File: src/rtl/rob_reorder_buf_pkg.sv
// -----------------------------------------------------------------------------
// rob_reorder_buf_pkg
// Shared defaults and types for the reorder buffer and its head timer.
//   ROB_SIZE_DEF / AWIDTH_DEF / DWIDTH_DEF / NRSP_DEF / TIMEOUT_DEF : defaults
//   addr_t      : request address at the default width
//   rob_entry_t : one ROB entry {busy, done, err, addr, data} at default widths
// -----------------------------------------------------------------------------
package rob_reorder_buf_pkg;

  localparam int ROB_SIZE_DEF = 16;
  localparam int AWIDTH_DEF   = 4;
  localparam int DWIDTH_DEF   = 32;
  localparam int NRSP_DEF     = 2;
  localparam int TIMEOUT_DEF  = 200;

  typedef logic [AWIDTH_DEF-1:0] addr_t;

  typedef struct packed {
    logic                  busy;
    logic                  done;
    logic                  err;
    addr_t                 addr;
    logic [DWIDTH_DEF-1:0] data;
  } rob_entry_t;

endpackage

File: src/rtl/rob_head_timer.sv
// -----------------------------------------------------------------------------
// rob_head_timer
// Counts consecutive cycles the ROB head spends waiting for its response and
// pulses expire on the cycle the wait reaches TIMEOUT cycles.
//   clk, rst_n : clock, asynchronous active-low reset
//   run        : head is busy and not yet done
//   clear      : head is retiring this cycle (head pointer changes)
//   expire     : combinational, high in the last permitted waiting cycle
// Only instantiated when ROB_TIMEOUT_EN is defined.
// -----------------------------------------------------------------------------
module rob_head_timer
  import rob_reorder_buf_pkg::*;
#(
  parameter int TIMEOUT = TIMEOUT_DEF
) (
  input  logic clk,
  input  logic rst_n,
  input  logic run,
  input  logic clear,
  output logic expire
);

  localparam int CW = $clog2(TIMEOUT + 1);

  logic [CW-1:0] cnt_q;

  // cnt_q holds the number of completed waiting cycles; the edge that ends
  // waiting cycle number TIMEOUT is the one that forces the head done.
  assign expire = run && (cnt_q == CW'(TIMEOUT - 1));

  always_ff @(posedge clk or negedge rst_n) begin
    if (!rst_n) begin
      cnt_q <= '0;
    end else if (clear || !run || expire) begin
      cnt_q <= '0;
    end else begin
      cnt_q <= cnt_q + 1'b1;
    end
  end

endmodule

File: src/rtl/rob_reorder_buf.sv
// -----------------------------------------------------------------------------
// rob_reorder_buf
// Reorder buffer between one in-order request source and an out-of-order
// memory. Each accepted request gets its ROB slot as tag, up to NRSP tagged
// responses are absorbed per cycle, and results retire strictly in order.
//   req_*        : upstream request handshake and address
//   mem_req_*    : forwarded request (combinational), tag = allocated slot
//   mem_rsp_*    : NRSP response ports, packed per port, always accepted
//   out_*        : in-order result handshake (addr, data, timeout flag)
//   rsp_err      : sticky, set by a stray or duplicate response
//   count        : occupied entries
// Optional feature macro: ROB_TIMEOUT_EN (head-of-line timeout; without it
// out_err is always 0 and entries wait indefinitely).
// -----------------------------------------------------------------------------
module rob_reorder_buf
  import rob_reorder_buf_pkg::*;
#(
  parameter  int ROB_SIZE = ROB_SIZE_DEF,
  parameter  int AWIDTH   = AWIDTH_DEF,
  parameter  int DWIDTH   = DWIDTH_DEF,
  parameter  int NRSP     = NRSP_DEF,
  parameter  int TIMEOUT  = TIMEOUT_DEF,
  localparam int TWIDTH   = $clog2(ROB_SIZE)
) (
  input  logic                   clk,
  input  logic                   rst_n,
  input  logic                   req_valid,
  output logic                   req_ready,
  input  logic [AWIDTH-1:0]      req_addr,
  output logic                   mem_req_valid,
  input  logic                   mem_req_ready,
  output logic [AWIDTH-1:0]      mem_req_addr,
  output logic [TWIDTH-1:0]      mem_req_tag,
  input  logic [NRSP-1:0]        mem_rsp_valid,
  input  logic [NRSP*TWIDTH-1:0] mem_rsp_tag,
  input  logic [NRSP*DWIDTH-1:0] mem_rsp_data,
  output logic                   out_valid,
  input  logic                   out_ready,
  output logic [AWIDTH-1:0]      out_addr,
  output logic [DWIDTH-1:0]      out_data,
  output logic                   out_err,
  output logic                   rsp_err,
  output logic [TWIDTH:0]        count
);

  // Parameter sanity, caught at elaboration.
  if (ROB_SIZE < 2 || (ROB_SIZE & (ROB_SIZE - 1)) != 0) begin : g_bad_rob_size
    $error("rob_reorder_buf: ROB_SIZE must be a power of two >= 2");
  end
  if (NRSP < 1) begin : g_bad_nrsp
    $error("rob_reorder_buf: NRSP must be >= 1");
  end
  if (TIMEOUT < 1) begin : g_bad_timeout
    $error("rob_reorder_buf: TIMEOUT must be >= 1");
  end

  typedef struct packed {
    logic              busy;
    logic              done;
    logic              err;
    logic [AWIDTH-1:0] addr;
    logic [DWIDTH-1:0] data;
  } entry_t;

  // ---------------------------------------------------------------------------
  // State
  // ---------------------------------------------------------------------------
  logic [TWIDTH-1:0]   head_q;
  logic [TWIDTH-1:0]   tail_q;
  logic [TWIDTH:0]     count_q;
  logic [ROB_SIZE-1:0] busy_q;
  logic [ROB_SIZE-1:0] done_q;
  logic [ROB_SIZE-1:0] err_q;
  logic [AWIDTH-1:0]   addr_mem [ROB_SIZE];
  logic [DWIDTH-1:0]   data_mem [ROB_SIZE];
  logic                rsp_err_q;

  // ---------------------------------------------------------------------------
  // Request / retire handshakes
  // ---------------------------------------------------------------------------
  logic   full;
  logic   alloc;
  logic   retire;
  entry_t head_entry;

  // Built from the registered count only: a retire this cycle frees its slot
  // for allocation next cycle, keeping the ready path short.
  assign full = (count_q == (TWIDTH + 1)'(ROB_SIZE));

  // Handshakes are held off while reset is asserted.
  assign mem_req_valid = rst_n && req_valid && !full;
  assign req_ready     = rst_n && mem_req_ready && !full;
  assign mem_req_addr  = req_addr;
  assign mem_req_tag   = tail_q;
  assign alloc         = req_valid && req_ready;

  assign head_entry = {busy_q[head_q], done_q[head_q], err_q[head_q],
                       addr_mem[head_q], data_mem[head_q]};

  assign out_valid = head_entry.busy && head_entry.done;
  assign out_addr  = head_entry.addr;
  assign out_data  = head_entry.data;
  // err_q can only be set by the timeout path, so this is 0 in builds
  // without ROB_TIMEOUT_EN.
  assign out_err   = head_entry.err;
  assign retire    = out_valid && out_ready;

  assign rsp_err = rsp_err_q;
  assign count   = count_q;

  // ---------------------------------------------------------------------------
  // Response acceptance: a port is accepted when its slot is waiting and no
  // lower-indexed port targets the same slot this cycle.
  // ---------------------------------------------------------------------------
  logic [TWIDTH-1:0] rsp_tag  [NRSP];
  logic [DWIDTH-1:0] rsp_data [NRSP];
  logic [NRSP-1:0]   accept;
  logic              stray;
  logic              dup;

  always_comb begin
    // NOTE: every variable written here gets a default first, so no path can
    // leave it holding its old value and infer a latch.
    accept = '0;
    stray  = 1'b0;
    dup    = 1'b0;
    for (int i = 0; i < NRSP; i++) begin
      rsp_tag[i]  = mem_rsp_tag[i*TWIDTH +: TWIDTH];
      rsp_data[i] = mem_rsp_data[i*DWIDTH +: DWIDTH];
    end
    for (int i = 0; i < NRSP; i++) begin
      dup = 1'b0;
      for (int j = 0; j < i; j++) begin
        if (mem_rsp_valid[j] && (rsp_tag[j] == rsp_tag[i])) dup = 1'b1;
      end
      if (mem_rsp_valid[i]) begin
        if (busy_q[rsp_tag[i]] && !done_q[rsp_tag[i]] && !dup) accept[i] = 1'b1;
        else                                                   stray     = 1'b1;
      end
    end
  end

  // ---------------------------------------------------------------------------
  // Optional head-of-line timeout. A response arriving for the head in the
  // expiry cycle wins, so real data is never overwritten with a timeout.
  // ---------------------------------------------------------------------------
  logic timeout_fire;

`ifdef ROB_TIMEOUT_EN
  logic head_rsp;
  logic expire;

  always_comb begin
    head_rsp = 1'b0;
    for (int i = 0; i < NRSP; i++) begin
      if (accept[i] && (rsp_tag[i] == head_q)) head_rsp = 1'b1;
    end
  end

  rob_head_timer #(
    .TIMEOUT (TIMEOUT)
  ) u_head_timer (
    .clk    (clk),
    .rst_n  (rst_n),
    .run    (head_entry.busy && !head_entry.done),
    .clear  (retire),
    .expire (expire)
  );

  assign timeout_fire = expire && !head_rsp;
`else
  assign timeout_fire = 1'b0;
`endif

  // ---------------------------------------------------------------------------
  // Entry flags. Alloc hits tail and retire hits head; they can only be the
  // same slot when the ROB is empty or full, where one of them is blocked.
  // ---------------------------------------------------------------------------
  always_ff @(posedge clk or negedge rst_n) begin
    if (!rst_n) begin
      busy_q <= '0;
      done_q <= '0;
      err_q  <= '0;
    end else begin
      // NOTE: sequential state uses non-blocking assignments so every flop
      // samples pre-edge values regardless of statement order.
      if (retire) busy_q[head_q] <= 1'b0;
      if (alloc) begin
        busy_q[tail_q] <= 1'b1;
        done_q[tail_q] <= 1'b0;
        err_q[tail_q]  <= 1'b0;
      end
      if (timeout_fire) begin
        done_q[head_q] <= 1'b1;
        err_q[head_q]  <= 1'b1;
      end
      for (int i = 0; i < NRSP; i++) begin
        if (accept[i]) done_q[rsp_tag[i]] <= 1'b1;
      end
    end
  end

  // NOTE: the payload arrays are not reset; the busy/done flags qualify every
  // read, so reset only costs routing and blocks RAM inference.
  always_ff @(posedge clk) begin
    if (alloc)        addr_mem[tail_q] <= req_addr;
    if (timeout_fire) data_mem[head_q] <= '0;
    for (int i = 0; i < NRSP; i++) begin
      if (accept[i]) data_mem[rsp_tag[i]] <= rsp_data[i];
    end
  end

  // ---------------------------------------------------------------------------
  // Pointers, occupancy and sticky error
  // ---------------------------------------------------------------------------
  always_ff @(posedge clk or negedge rst_n) begin
    if (!rst_n) begin
      head_q    <= '0;
      tail_q    <= '0;
      count_q   <= '0;
      rsp_err_q <= 1'b0;
    end else begin
      if (alloc)  tail_q <= tail_q + 1'b1;
      if (retire) head_q <= head_q + 1'b1;
      case ({alloc, retire})
        2'b10:   count_q <= count_q + 1'b1;
        2'b01:   count_q <= count_q - 1'b1;
        default: count_q <= count_q;
      endcase
      if (stray) rsp_err_q <= 1'b1;
    end
  end

endmodule

File: config.mk
export PLATFORM = ihp-sg13g2
export DESIGN_NAME = rob_reorder_buf
export DESIGN_NICKNAME = d
export VERILOG_FILES = /design/src/rtl/rob_reorder_buf_pkg.sv /design/src/rtl/rob_head_timer.sv /design/src/rtl/rob_reorder_buf.sv
export SDC_FILE = /design/constraint.sdc
export NUM_CORES = 1
export LEC_CHECK = 0
export BUFFER_PORTS_ARGS = -buffer_cell sg13g2_buf_2
export CAP_MARGIN = 20
export CORE_MARGIN = 20
export CORE_UTILIZATION = 50
export CTS_CLUSTER_SIZE = 5
export DETAILED_ROUTE_END_ITERATION = 8
export MAX_ROUTING_LAYER = Metal4
export PLACE_DENSITY = 0.68
export SETUP_SLACK_MARGIN = 0.05
export SYNTH_ARGS = -nofsm -noshare
export SYNTH_HDL_FRONTEND = slang
export SYNTH_SLANG_ARGS = --single-unit
File: constraint.sdc
create_clock -name clk -period 3.1 [get_ports clk]
set_input_delay 0.62 -clock clk [delete_from_list [all_inputs] [get_ports clk]]
set_output_delay 0.62 -clock clk [all_outputs]
set_load 0.01 [all_outputs]
==> After elaboration in Yosys (flattened, before gate mapping) <==
Memories as Yosys holds them, arrays and structs flattened.
Cells that the tools add are included.
{ "word_totals": {"reg_bits": 62, "latchBits": 0, "mem_bits_rw": 576, "romBits": 0, "inputBits": 83, "output_inout_bits": 54, "n_memories": 2} }
{ "classes": {"addsub": 4, "multipliers": 0, "div_mod_pow": 0, "n_lt_le_gt_ge": 8, "eq_ne": 4, "shift": 0, "n_mux": 43, "n_bitwise": 8, "n_reduce_logical": 20} }
{ "mem_list": {"columns": ["memory", "words", "word_bits", "rd", "rd_clocked_by_memory_dff", "wr", "line_no", "source"], "rows": [
  ["data_mem", 16, 32, 1, 0, 2, "rob_reorder_buf.sv:75", "logic [DWIDTH-1:0] data_mem [ROB_SIZE];"],
  ["addr_mem", 16, 4, 1, 0, 1, "rob_reorder_buf.sv:74", "logic [AWIDTH-1:0] addr_mem [ROB_SIZE];"]
]} }
{ "ops": {"columns": ["op", "count"], "rows": [
  ["16-bit 2-to-1 mux", 5],
  ["16-bit bitwise AND", 3],
  ["16-bit bitwise OR", 3],
  ["16-bit NOT", 2],
  ["1-bit binary-select mux with 4-bit select", 7],
  ["1-bit 2-to-1 mux", 26],
  ["4-bit by 5-bit less-than comparator with 1-bit output (second input constant)", 4],
  ["1-bit demux with 4-bit select", 4],
  ["4-bit by 1-bit >= comparator with 1-bit output (second input constant)", 4],
  ["1-bit logical AND", 15],
  ["5-bit case mux with 2 select lines", 1],
  ["4-bit by 1-bit adder with 4-bit output (second input constant)", 2],
  ["5-bit by 1-bit adder with 5-bit output (second input constant)", 1],
  ["5-bit equality test (second input constant)", 1],
  ["5-bit by 1-bit subtractor with 5-bit output (second input constant)", 1],
  ["4-bit equality test", 1],
  ["1-bit zero test", 4],
  ["2-bit by 1-bit equality test with 1-bit output (second input constant)", 1],
  ["2-bit equality test (second input constant)", 1],
  ["2-bit nonzero test", 1]
]} }

==> Longest topological paths before layout <==
Gate-level depths: netlist of run 1.
{ "depth": {"word_depth": 11, "depth_mapped": 12} }

==> Worst setup path after synthesis of run 1 <==
No wires, ideal clock.
{ "synth_timing": {"path_type": "input to register", "startpoint": "in mem_rsp_tag[1]", "endpoint": "mem data_mem[5][2] in the netlist's numbering", "arrival_ns": 1.874, "required_ns": 2.978, "slack_ns": 1.104, "cell_stages": 11, "path_buffers": 5, "path_cell_list": "buf_8 -> buf_16 -> mux4_1 -> mux2_2 -> and4_1 -> buf_8 -> and2_2 -> buf_8 -> buf_16 -> mux2_1 -> mux2_1"} }
{ "synth_lines": {"columns": ["element", "line_no", "source"], "rows": [
  ["start, declared", "rob_reorder_buf.sv:35", "input logic [NRSP*TWIDTH-1:0] mem_rsp_tag,"],
  ["end, declared", "rob_reorder_buf.sv:75", null]
]} }

==> Final worst setup path of run 1 <==
{ "layout_timing": {"startpoint": "reg head_q[0]", "endpoint": "out out_data[25]"} }
{ "layout_between": {"elab_chain_len": 1} }
{ "layout_lines": {"columns": ["element", "line_no", "source"], "rows": [
  ["start, declared", "rob_reorder_buf.sv:68", "logic [TWIDTH-1:0] head_q;"],
  ["start signal, assigned", "rob_reorder_buf.sv:224", "if (retire) head_q <= head_q + 1'b1;"],
  ["memory 16 x 32 bit", null, null],
  ["end, declared", "rob_reorder_buf.sv:40", "output logic [DWIDTH-1:0] out_data,"]
]} }
No other way between the ends.

==> impl_metrics.py, run 1 <==
metrics = {
    "routing": {
        "wl_metal3_um": 70400,
        "ant_nets": 0,
        "route.vias.total": 28019,
        "highest_layer": "Metal4",
        "firstDrtPassIters": 5,
        "wirelength_metal2_um": 77500,
        "drc_errors": 0,
        "routed_via_density": 6.62,
        "wl_metal4_um": 8320,
        "detail_route.wl_per_cell_um": 36.9,
        "drt_iter0_drc": 2101,
        "routed_wl_um": 156000,
    },
    "floorplanning": {
        "die_y_um": 405,
        "io_pins": 137,
        "core-area_um2": 131000,
        "initial_core_util": 0.508,
        "rows": 95,
        "dieWidth_um": 405,
        "die_area_um2": 164000,
        "tap_cells": 0,
    },
    "logic_synthesis": {
        "syn_area_per_cell_um2": 20.2,
        "yosys_register_bits": 638,
        "synthesis.area_um2": 66400,
        "ys_seq_area_frac": 0.470,
        "yosysTopAreaCellShare": 0.470,
        "ys_types": 40,
        "ys_warn_count": 1,
        "syn_inst": 3291,
        "synthTopCellsByArea": "dfrbpq_1 47%, mux4_1 11%, mux2_1 9.5%",
        "synth_top_area_cell": "dfrbpq_1",
    },
    "setup_path": {
        "critical_path_class": "flop to output pin",
        "crit_buf_inv": 4,
        "critical-path-top-delay-family": "buffers and inverters",
        "slowest_stage": "dfrbpq_1",
        "worstPathCellList": "buf_4 -> buf_2 -> buf_1 -> mux4_1 -> mux4_1 -> buf_2",
        "ff2ff_setup_slack_ns": 0.68,
        "worstPathRequired_ns": 2.48,
        "path_max_fanout": 8,
        "slowest_delay_ns": 0.45,
        "endpoint_kind": "output pin",
        "crit_path_start_kind": "flop",
        "arrival_ns": 2.17,
    },
    "clock_tree": {
        "cts_max_path_buffers": 4,
        "clk_pin_slew_ns": 0.02,
        "postCtsHoldBufs": 0,
        "clk_latency_ns": 0.41,
        "cts_buffers": 177,
        "cts.sinks": 638,
        "cts_resized": 0,
        "postCtsSetupBuffers": 0,
        "tritoncts": "built",
        "clockRootBuffer": "buf_16",
        "htree_levels": 5,
    },
    "cells_and_area": {
        "layout-drive-gt1-share": 0.106,
        "multi_input_comb_area_um2": 28600,
        "final_common_cell": "dfrbpq_1",
        "fin_util": 0.595,
        "final_nets": 4315,
        "fill_cells": 6502,
        "antenna_cells": 0,
        "regArea_um2": 31300,
        "layout_common_cells": "638 x dfrbpq_1, 576 x tiehi, 431 x buf_1",
        "syn_to_final_growth_pct": 17.2,
    },
    "power": {
        "p_leak_uw": 3.87,
        "ir_drop_mv": 7.83,
        "pwr_density_cell_nw_per_um2": 483,
        "power.total_uw": 37600,
    },
    "grt": {
        "grt_max_degree": 17,
        "grt_pass1_wl_um": 229000,
        "antenna_found_initial": 2,
        "grt_pass1_vias": 28380,
        "grt_remaining_overflow": 0,
        "grtUsageTotal": 0.167,
    },
    "timing": {
        "finalWorstPathRequiredPeriod_ns": 2.79,
        "tns_ns": 0,
        "drv_fanout": 1,
        "fin_skew_ns": 0.0141,
        "drv_slew": 0,
        "hold_slack_ns": 0.275,
        "timing.final.ws_setup_ns": 0.306,
        "setup_viol": 0,
        "fmax_ghz": 0.358,
        "hold_viol_final": 0,
        "rsz0062_at_grt": "no",
        "slew_headroom": 0.653,
        "period_share": 0.901,
        "worst_pin_slew_ns": 0.871,
    },
    "run": {
        "max_cap_violations": 0,
    },
    "place": {
        "place_ws_ns": 0.385,
        "place_hpwl_um": 118000,
        "place.gp.congestion": 0.601,
        "place.port_buffers": 136,
    },
    "hold_path": {
        "hp-class": "flop to flop",
    },
    "run_status": {
        "violations": "fanout limit",
        "status": "finished with violations",
    },
}
[path summary, 6_finish.rpt]
check	endpoint	cells after the start	start
worst min-delay path	err_q[15]	1	err_q[15]
worst max-delay path	out_data[25]	6	head_q[0]
max in group asynchronous	busy_q[1]	5	rst_n
min in group asynchronous	count[2]	1	rst_n
worst max register to register	busy_q[7]	11	head_q[0]
worst min register to register	err_q[15]	1	err_q[15]
[state kept, by name, indices dropped and copies added, names as in the netlist]
| signal | flops |
|---|---|
| done_q | 16 |
| data_mem | 512 |
| busy_q | 16 |
| head_q | 4 |
| count | 5 |
| mem_req_tag | 4 |
| err_q | 16 |
| addr_mem | 64 |
| rsp_err | 1 |
[where the power goes]
part	internal (uW)	switching (uW)
Sequential	15700	1350
Combinational	5340	3650
Clock	8290	3260
[cell usage after synthesis]
library cell	number
a21oi_1	349
a21o_1	20
nand3b_1	6
and2_2	1
nand2b_1	52
or3_1	3
a221oi_1	31
nor2b_2	2
mux4_1	200
and3_1	6
nand2_1	200
and4_1	11
buf_8	97
nor4_2	8
o21ai_1	107
buf_1	181
nor3_2	2
nand3_1	102
buf_2	110
nor2b_1	75
mux2_2	2
mux2_1	348
dfrbpq_1	638
nand4_1	21
buf_16	12
nand2b_2	1
nor2_1	179
nor4_1	10
tiehi	1
buf_4	78
xnor2_1	14
and2_1	131
inv_1	51
a22oi_1	210
xor2_1	1
nand2_2	11
or2_1	6
a21oi_2	8
or4_1	1
nor3_1	5
[per-layer routing]
layer | up-vias | global-route usage
Metal1 | 13815 | -
Metal2 | 13215 | 0.292
Metal3 | 989 | 0.197
Metal4 | 0 | 0.00621
Metal5 | - | -
[logic make-up (layout without fill, tap and decap cells)]
logic type             Yosys count  count (layout)  synth area share
AO/OA/AOI/OAI                  725             725             0.109
XOR/XNOR                        15              15           0.00328
buffers and inverters          529             894            0.0986
flip-flops                     638             638             0.470
multiplexers                   550             550             0.210
other                            1             576          0.000109
AND/OR/NAND/NOR                833             833             0.108
[cell type report]
class | count | share of cell area
Clock inverter | 1 | 0.0000932
Timing Repair Buffer | 665 | 0.0703
Multi-Input combinational cell | 2123 | 0.368
Tie cell | 576 | 0.0537
Sequential cell | 638 | 0.401
Inverter | 51 | 0.00357
Clock buffer | 177 | 0.103
[metrics by stage]
stage                     instances  cell area, um^2
after floorplan                3866            70600
after global placement         4053            69800
after global routing           4231            77900
after CTS                      4231            77900
after detailed placement       4053            69800
final                          4231            77900
[worst register-to-register path, stage delays in order (launching register included)]
cell and delay, ns:
dfrbpq_1 0.45, buf_8 0.20, buf_2 0.19, buf_1 0.17
nand2b_1 0.10, a221oi_1 0.06, a22oi_1 0.15, and3_1 0.25
buf_1 0.20, buf_1 0.19, nand4_1 0.19, a21o_1 0.15
No activity file was read; power rests on OpenSTA's default activity.
==> run 2, diff against run 1 <==
--- a/config.mk
+++ b/config.mk
@@ -5,14 +5,14 @@
 export SDC_FILE = /design/constraint.sdc
 export NUM_CORES = 1
 export LEC_CHECK = 0
-export BUFFER_PORTS_ARGS = -buffer_cell sg13g2_buf_2
 export CAP_MARGIN = 20
 export CORE_MARGIN = 20
 export CORE_UTILIZATION = 50
 export CTS_CLUSTER_SIZE = 5
 export DETAILED_ROUTE_END_ITERATION = 8
+export DONT_BUFFER_PORTS = 1
 export MAX_ROUTING_LAYER = Metal4
-export PLACE_DENSITY = 0.68
+export PLACE_DENSITY = 0.67
 export SETUP_SLACK_MARGIN = 0.05
 export SYNTH_ARGS = -nofsm -noshare
 export SYNTH_HDL_FRONTEND = slang
==> run 2 against run 1 <==
The run still ends with fanout limit unresolved. Count of clock-buffer cells in the layout unchanged. Final cell count decreased by 5.9%. Combinational power down 6.4%. Design area shrank 2.9%. Clock power hardly changed. Non-clock buffer count down 260. Maximum frequency is 7.2% higher. Hold slack about the same. Global-route usage down 0.65 points. Setup slack improved by 0.19 ns. Power down 1.6%. Wire length down 4.3%. Critical path type unchanged. Largest cell class unchanged. Largest power group unchanged. Highest routed layer unchanged.
==> impl_metrics.py, run 2 (same netlist as run 1, synthesis figures left out) <==
metrics = {
    "routing": {
        "detail_route.wl_per_cell_um": 37.6,
        "wl_metal4_um": 4690,
        "ant_nets": 0,
        "firstDrtPassIters": 4,
        "drc_errors": 0,
        "routed_via_density": 6.67,
        "drt_iter0_drc": 1546,
        "wirelength_metal2_um": 76100,
        "wl_metal3_um": 68700,
        "routed_wl_um": 150000,
        "route.vias.total": 26533,
    },
    "place": {
        "place.port_buffers": 0,
        "place_hpwl_um": 112000,
        "place.gp.congestion": 0.591,
        "placed_cells": 3793,
    },
    "timing": {
        "worst_pin_slew_ns": 0.664,
        "hold_viol_final": 0,
        "drv_fanout": 1,
        "drv_slew": 0,
        "fmax_ghz": 0.384,
        "slew_headroom": 0.735,
        "period_share": 0.841,
        "rsz0062_at_grt": "no",
        "hold_slack_ns": 0.275,
        "setup_viol": 0,
        "tns_ns": 0,
        "finalWorstPathRequiredPeriod_ns": 2.61,
        "fin_skew_ns": 0.00862,
    },
    "grt": {
        "grt_pass1_vias": 27233,
        "grt_remaining_overflow": 0,
        "grt_pass1_wl_um": 220000,
        "antenna_found_initial": 1,
        "grtUsageTotal": 0.161,
        "grt_max_degree": 64,
    },
    "floorplanning": {
        "die_y_um": 405,
        "io_pins": 137,
        "dieWidth_um": 405,
        "core-area_um2": 131000,
        "die_area_um2": 164000,
        "rows": 95,
        "tap_cells": 0,
        "initial_core_util": 0.508,
    },
    "setup_path": {
        "path_max_fanout": 8,
        "arrival_ns": 1.99,
        "critical_path_class": "flop to output pin",
        "endpoint_kind": "output pin",
        "startpoint": "head_q[0]",
        "r2r-start": "head_q[0]",
        "worstPathRequired_ns": 2.48,
        "crit_path_start_kind": "flop",
    },
    "cells_and_area": {
        "reg_top3": "data_mem (512), addr_mem (64)",
        "largest_register_ffs": 512,
        "fill_cells": 6541,
        "final_nets": 4055,
        "regArea_um2": 31300,
        "largest_register": "data_mem",
        "final_cell_count_no_fill": 3980,
        "layout_common_cells": "638 x dfrbpq_1, 576 x tiehi, 349 x a21oi_1",
        "layout-drive-gt1-share": 0.0700,
        "syn_to_final_growth_pct": 13.8,
        "final_common_cell": "dfrbpq_1",
        "fin_util": 0.578,
        "multi_input_comb_area_um2": 28600,
    },
    "hold_path": {
        "hp-class": "flop to flop",
        "min_from": "err_q[10]",
    },
    "clock_tree": {
        "cts_max_path_buffers": 4,
        "postCtsSetupBuffers": 0,
        "tritoncts": "built",
        "cts_resized": 0,
        "cts_buffers": 177,
        "clockRootBuffer": "buf_16",
        "clk_pin_slew_ns": 0.02,
        "clk_latency_ns": 0.40,
        "postCtsHoldBufs": 0,
        "cts.sinks": 638,
        "htree_levels": 5,
    },
    "run_status": {
        "violations": "fanout limit",
        "status": "finished with violations",
    },
    "power": {
        "p_leak_uw": 4.00,
        "pwr_density_cell_nw_per_um2": 489,
        "ir_drop_mv": 9.53,
    },
    "run": {
        "max_cap_violations": 0,
    },
}
==> run 2: cell count changes in the layout (fill, tap and decap cells not counted), sizes merged <==
cell,previous run,this run
antennanp,0,9
buf,842,582
==> run 2: through the flow <==
step | power, uW | setup slack, ns | cell area (um^2)
2_1_floorplan | 23700 | 1.10 | 70600
3_3_place_gp | 25300 | 0.567 | 67500
3_5_place_dp | 25500 | 0.530 | 67500
4_1_cts | 37000 | 0.388 | 75600
5_1_grt | 38200 | 0.332 | 75600
6_report | 37000 | 0.493 | 75600
==> run 2: where the power goes <==
part           total (uW)  switching, uW  internal (uW)
Sequential          17000           1330          15700
Clock               11500           3260           8290
Combinational        8420           3380           5040
==> run 2: critical path: stages (launching register included) <==
cell and delay [ns]:
dfrbpq_1 0.37, buf_8 0.20, buf_2 0.18, buf_2 0.25, mux4_1 0.32, mux4_1 0.26
==> run 2: area by class of cell <==
type / count / area share
Multi-Input combinational cell: 2123 / 0.379
Inverter: 51 / 0.00367
Antenna cell: 9 / 0.000648
Sequential cell: 638 / 0.413
Clock buffer: 177 / 0.106
Timing Repair Buffer: 405 / 0.0421
Clock inverter: 1 / 0.0000960
Tie cell: 576 / 0.0553
==> run 2: worst paths after layout <==
| check | end | slack (ns) | depth (start not counted) |
|---|---|---|---|
| worst max register to register | busy_q[7] | 0.93 | 10 |
| worst max-delay path | out_data[6] | 0.49 | 5 |
| min in group asynchronous | count[4] | 0.32 | 0 |
| worst min register to register | err_q[10] | 0.27 | 1 |
| worst min-delay path | err_q[10] | 0.27 | 1 |
| max in group asynchronous | done_q[9] | 2.72 | 0 |
==> run 2: routing by layer <==
layer | vias to the layer above | share of wire | track usage
Metal5 | - | 0 | -
Metal4 | 0 | 0.031 | 0.00183
Metal3 | 656 | 0.46 | 0.195
Metal2 | 12552 | 0.51 | 0.277
Metal1 | 13325 | - | -
==> run 3, diff against run 2 <==
--- a/config.mk
+++ b/config.mk
@@ -5,6 +5,7 @@
 export SDC_FILE = /design/constraint.sdc
 export NUM_CORES = 1
 export LEC_CHECK = 0
+export ABC_AREA = 1
 export CAP_MARGIN = 20
 export CORE_MARGIN = 20
 export CORE_UTILIZATION = 50
@@ -12,7 +13,7 @@
 export DETAILED_ROUTE_END_ITERATION = 8
 export DONT_BUFFER_PORTS = 1
 export MAX_ROUTING_LAYER = Metal4
-export PLACE_DENSITY = 0.67
+export PLACE_DENSITY = 0.7
 export SETUP_SLACK_MARGIN = 0.05
 export SYNTH_ARGS = -nofsm -noshare
 export SYNTH_HDL_FRONTEND = slang
==> constraint.sdc (replaced) <==
create_clock -name clk -period 2.2 [get_ports clk]
set_input_delay 0.44 -clock clk [delete_from_list [all_inputs] [get_ports clk]]
set_output_delay 0.44 -clock clk [all_outputs]
set_load 0.01 [all_outputs]
==> run 3 against run 2 <==
The flow still finishes with violations (fanout limit). Clock skew increased by 0.0049 ns. Wire length increased by 23%. Design area increased by 5.0%. Register-to-register slack got worse by 0.74 ns. Sequential share of layout area decreased by 1.9 points. Count of clock-buffer cells in the layout unchanged. Sequential cell count unchanged. Non-clock buffer count increased by 227. Utilization increased by 3.2 points. Synthesized area decreased by 0.91%. Power increased by 32%. Critical path type unchanged.
==> impl_metrics.py, run 3 <==
metrics = {
    "routing": {
        "drc_errors": 0,
        "firstDrtPassIters": 5,
        "wirelength_metal2_um": 85400,
        "drt_iter0_drc": 2815,
        "ant_nets": 0,
        "routed_wl_um": 183000,
        "route.vias.total": 34538,
        "routed_via_density": 6.56,
        "wl_metal3_um": 82700,
        "wl_metal4_um": 15100,
        "detail_route.wl_per_cell_um": 34.8,
    },
    "timing": {
        "period_share": 0.934,
        "rsz0062_at_grt": "yes",
        "hold_viol_final": 0,
        "worst_pin_slew_ns": 0.404,
        "drv_slew": 0,
        "setup_viol": 0,
        "slew_headroom": 0.839,
        "drv_fanout": 1,
        "hold_slack_ns": 0.149,
        "fin_skew_ns": 0.0135,
        "finalWorstPathRequiredPeriod_ns": 2.06,
        "fmax_ghz": 0.487,
    },
    "setup_path": {
        "crit_path_start_kind": "flop",
        "endpoint_kind": "output pin",
        "worstPathCellList": "nor2_2 -> buf_8 -> buf_16 -> buf_16 -> buf_8 -> a22oi_1 -> a21oi_2 -> or4_1",
        "slowest_stage": "or4_1",
        "slowest_delay_ns": 0.27,
        "crit_buf_inv": 4,
        "worstPathRequired_ns": 1.76,
        "arrival_ns": 1.62,
        "critical-path-top-delay-family": "simple AND/OR/NAND/NOR gates",
        "critical_path_class": "flop to output pin",
        "path_max_fanout": 8,
    },
    "logic_synthesis": {
        "ys_seq_area_frac": 0.475,
        "synthTopCellsByArea": "dfrbpq_1 47%, nand2_1 13%, a22oi_1 7.5%",
        "ys_warn_count": 1,
        "yosys_register_bits": 638,
        "ys_top_cells_by_count": "1,184 x nand2_1, 638 x dfrbpq_1, 543 x o21ai_1",
        "ys.flop_type": "dfrbpq_1",
        "syn_inst": 4328,
        "synthesis.area_um2": 65800,
        "yosysMostFrequentCell": "nand2_1",
        "synth_top_area_cell": "dfrbpq_1",
        "syn_area_per_cell_um2": 15.2,
        "ys_types": 31,
        "yosysTopAreaCellShare": 0.475,
    },
    "floorplanning": {
        "core-area_um2": 130000,
        "die_y_um": 403,
        "initial_core_util": 0.506,
        "rows": 95,
        "die_area_um2": 162000,
        "io_pins": 137,
        "tap_cells": 0,
        "dieWidth_um": 403,
    },
    "cells_and_area": {
        "reg_top3": "data_mem (512), addr_mem (64)",
        "antenna_cells": 0,
        "largest_register": "data_mem",
        "final_cell_count_no_fill": 5263,
        "final_common_cell": "nand2_1",
        "largest_register_ffs": 512,
        "layout_common_cells": "1,182 x nand2_1, 636 x dfrbpq_1, 576 x tiehi",
        "layout-drive-gt1-share": 0.163,
        "syn_to_final_growth_pct": 20.5,
        "final_nets": 5347,
    },
    "power": {
        "p_clk_frac": 0.333,
        "swShare": 0.237,
        "ir_drop_mv": 10.7,
        "power.share.sequential": 0.480,
        "comb_power_share": 0.188,
        "power_switching_uw": 11600,
        "p_int_uw": 37400,
        "p_leak_uw": 3.75,
        "pwr_density_cell_nw_per_um2": 617,
    },
    "clock_tree": {
        "clockRootBuffer": "buf_16",
        "cts.sinks": 638,
        "postCtsHoldBufs": 0,
        "clk_latency_ns": 0.40,
        "cts_buffers": 177,
        "htree_levels": 5,
        "tritoncts": "built",
        "clk_pin_slew_ns": 0.02,
        "cts_max_path_buffers": 4,
    },
    "grt": {
        "grt_remaining_overflow": 0,
        "grt_max_degree": 64,
        "grt_pass1_wl_um": 263000,
        "antenna_found_initial": 0,
        "grtUsageTotal": 0.198,
        "grt_pass1_vias": 32666,
    },
    "place": {
        "place.port_buffers": 0,
        "placed_cells": 5053,
        "place_hpwl_um": 137000,
        "place.gp.congestion": 0.626,
    },
    "run": {
        "max_cap_violations": 0,
    },
    "hold_path": {
        "hp-class": "input port to asynchronous set/reset pin",
    },
    "run_status": {
        "status": "finished with violations",
        "violations": "fanout limit",
    },
}
## run 3: cell types whose count changed in the layout (fill, tap and decap cells not counted), sizes merged, moves of 101 or more
cell	change
inv	+101
a22oi	+247
o21ai	+436
nand2	+1202
and2	-130
buf	+227
mux4	-200
mux2	-350
## run 3: logic make-up (layout without fill, tap and decap cells)
family / after synthesis / in the layout / share of synthesized area
buffers and inverters: 602 / 962 / 0.112
other: 1 / 576 / 0.000110
AO/OA/AOI/OAI: 1316 / 1316 / 0.195
AND/OR/NAND/NOR: 1759 / 1759 / 0.216
XOR/XNOR: 12 / 12 / 0.00265
flip-flops: 638 / 638 / 0.475
## run 3: power groups by stage
stage               clock network (uW)  registers [uW]  logic (uW)
detailed placement                   0           23500        7810
finish                           16300           23500        9180
global route                     16800           23800       10000
global placement                     0           23400        7610
CTS                              16300           23400        8080
floorplan                            0           22800        5440
## run 3: repair_timing
| item | CTS | global route |
|---|---|---|
| gates resized for setup | 59 | 136 |
| setup buffers | 2 | 31 |
| pin swaps | 19 | 64 |
| endpoints found under the setup margin | 38 | 37 |
## run 3: path summary, 6_finish.rpt
kind | start | end | cells after the start | slack, ns
max reg2reg | done_q[1] | data_mem[15][26] | 12 | 0.19
max | head_q[1] | out_data[11] | 8 | 0.14
min | rst_n | done_q[15] | 0 | 0.15
min reg2reg | err_q[15] | err_q[15] | 1 | 0.27
max in group asynchronous | rst_n | done_q[10] | 0 | 1.99
min in group clk | req_addr[0] | addr_mem[4][0] | 2 | 0.16
## run 3: area by class of cell
class	instances	area, um^2
fillers	6683	50800
repair buffers	632	7370
flip-flops and latches	638	31300
multi-input cells	3087	27500
tie cells	576	4180
clock inverters	1	7.26
inverters	152	1040
clock buffers	177	8030
## run 3: metrics by stage
step	power (uW)	TNS [ns]	instance area (um^2)	setup WS, ns	utilization
global route	50500	-0.00161	79400	-0.00121	0.610
finish	49000	0	79400	0.145	0.610
global placement	31000	-0.237	69800	-0.0224	0.537
detailed placement	31300	-1.18	69800	-0.0599	0.537
CTS	47800	0	78100	0.0292	0.600
floorplan	28200	0	70000	0.319	-
## run 3: routing by layer
metal,share of wire,global-route usage,vias up
Metal1,-,-,16399
Metal2,0.47,0.342,16267
Metal3,0.45,0.233,1872
Metal4,0.082,0.00878,0
Metal5,0,-,-
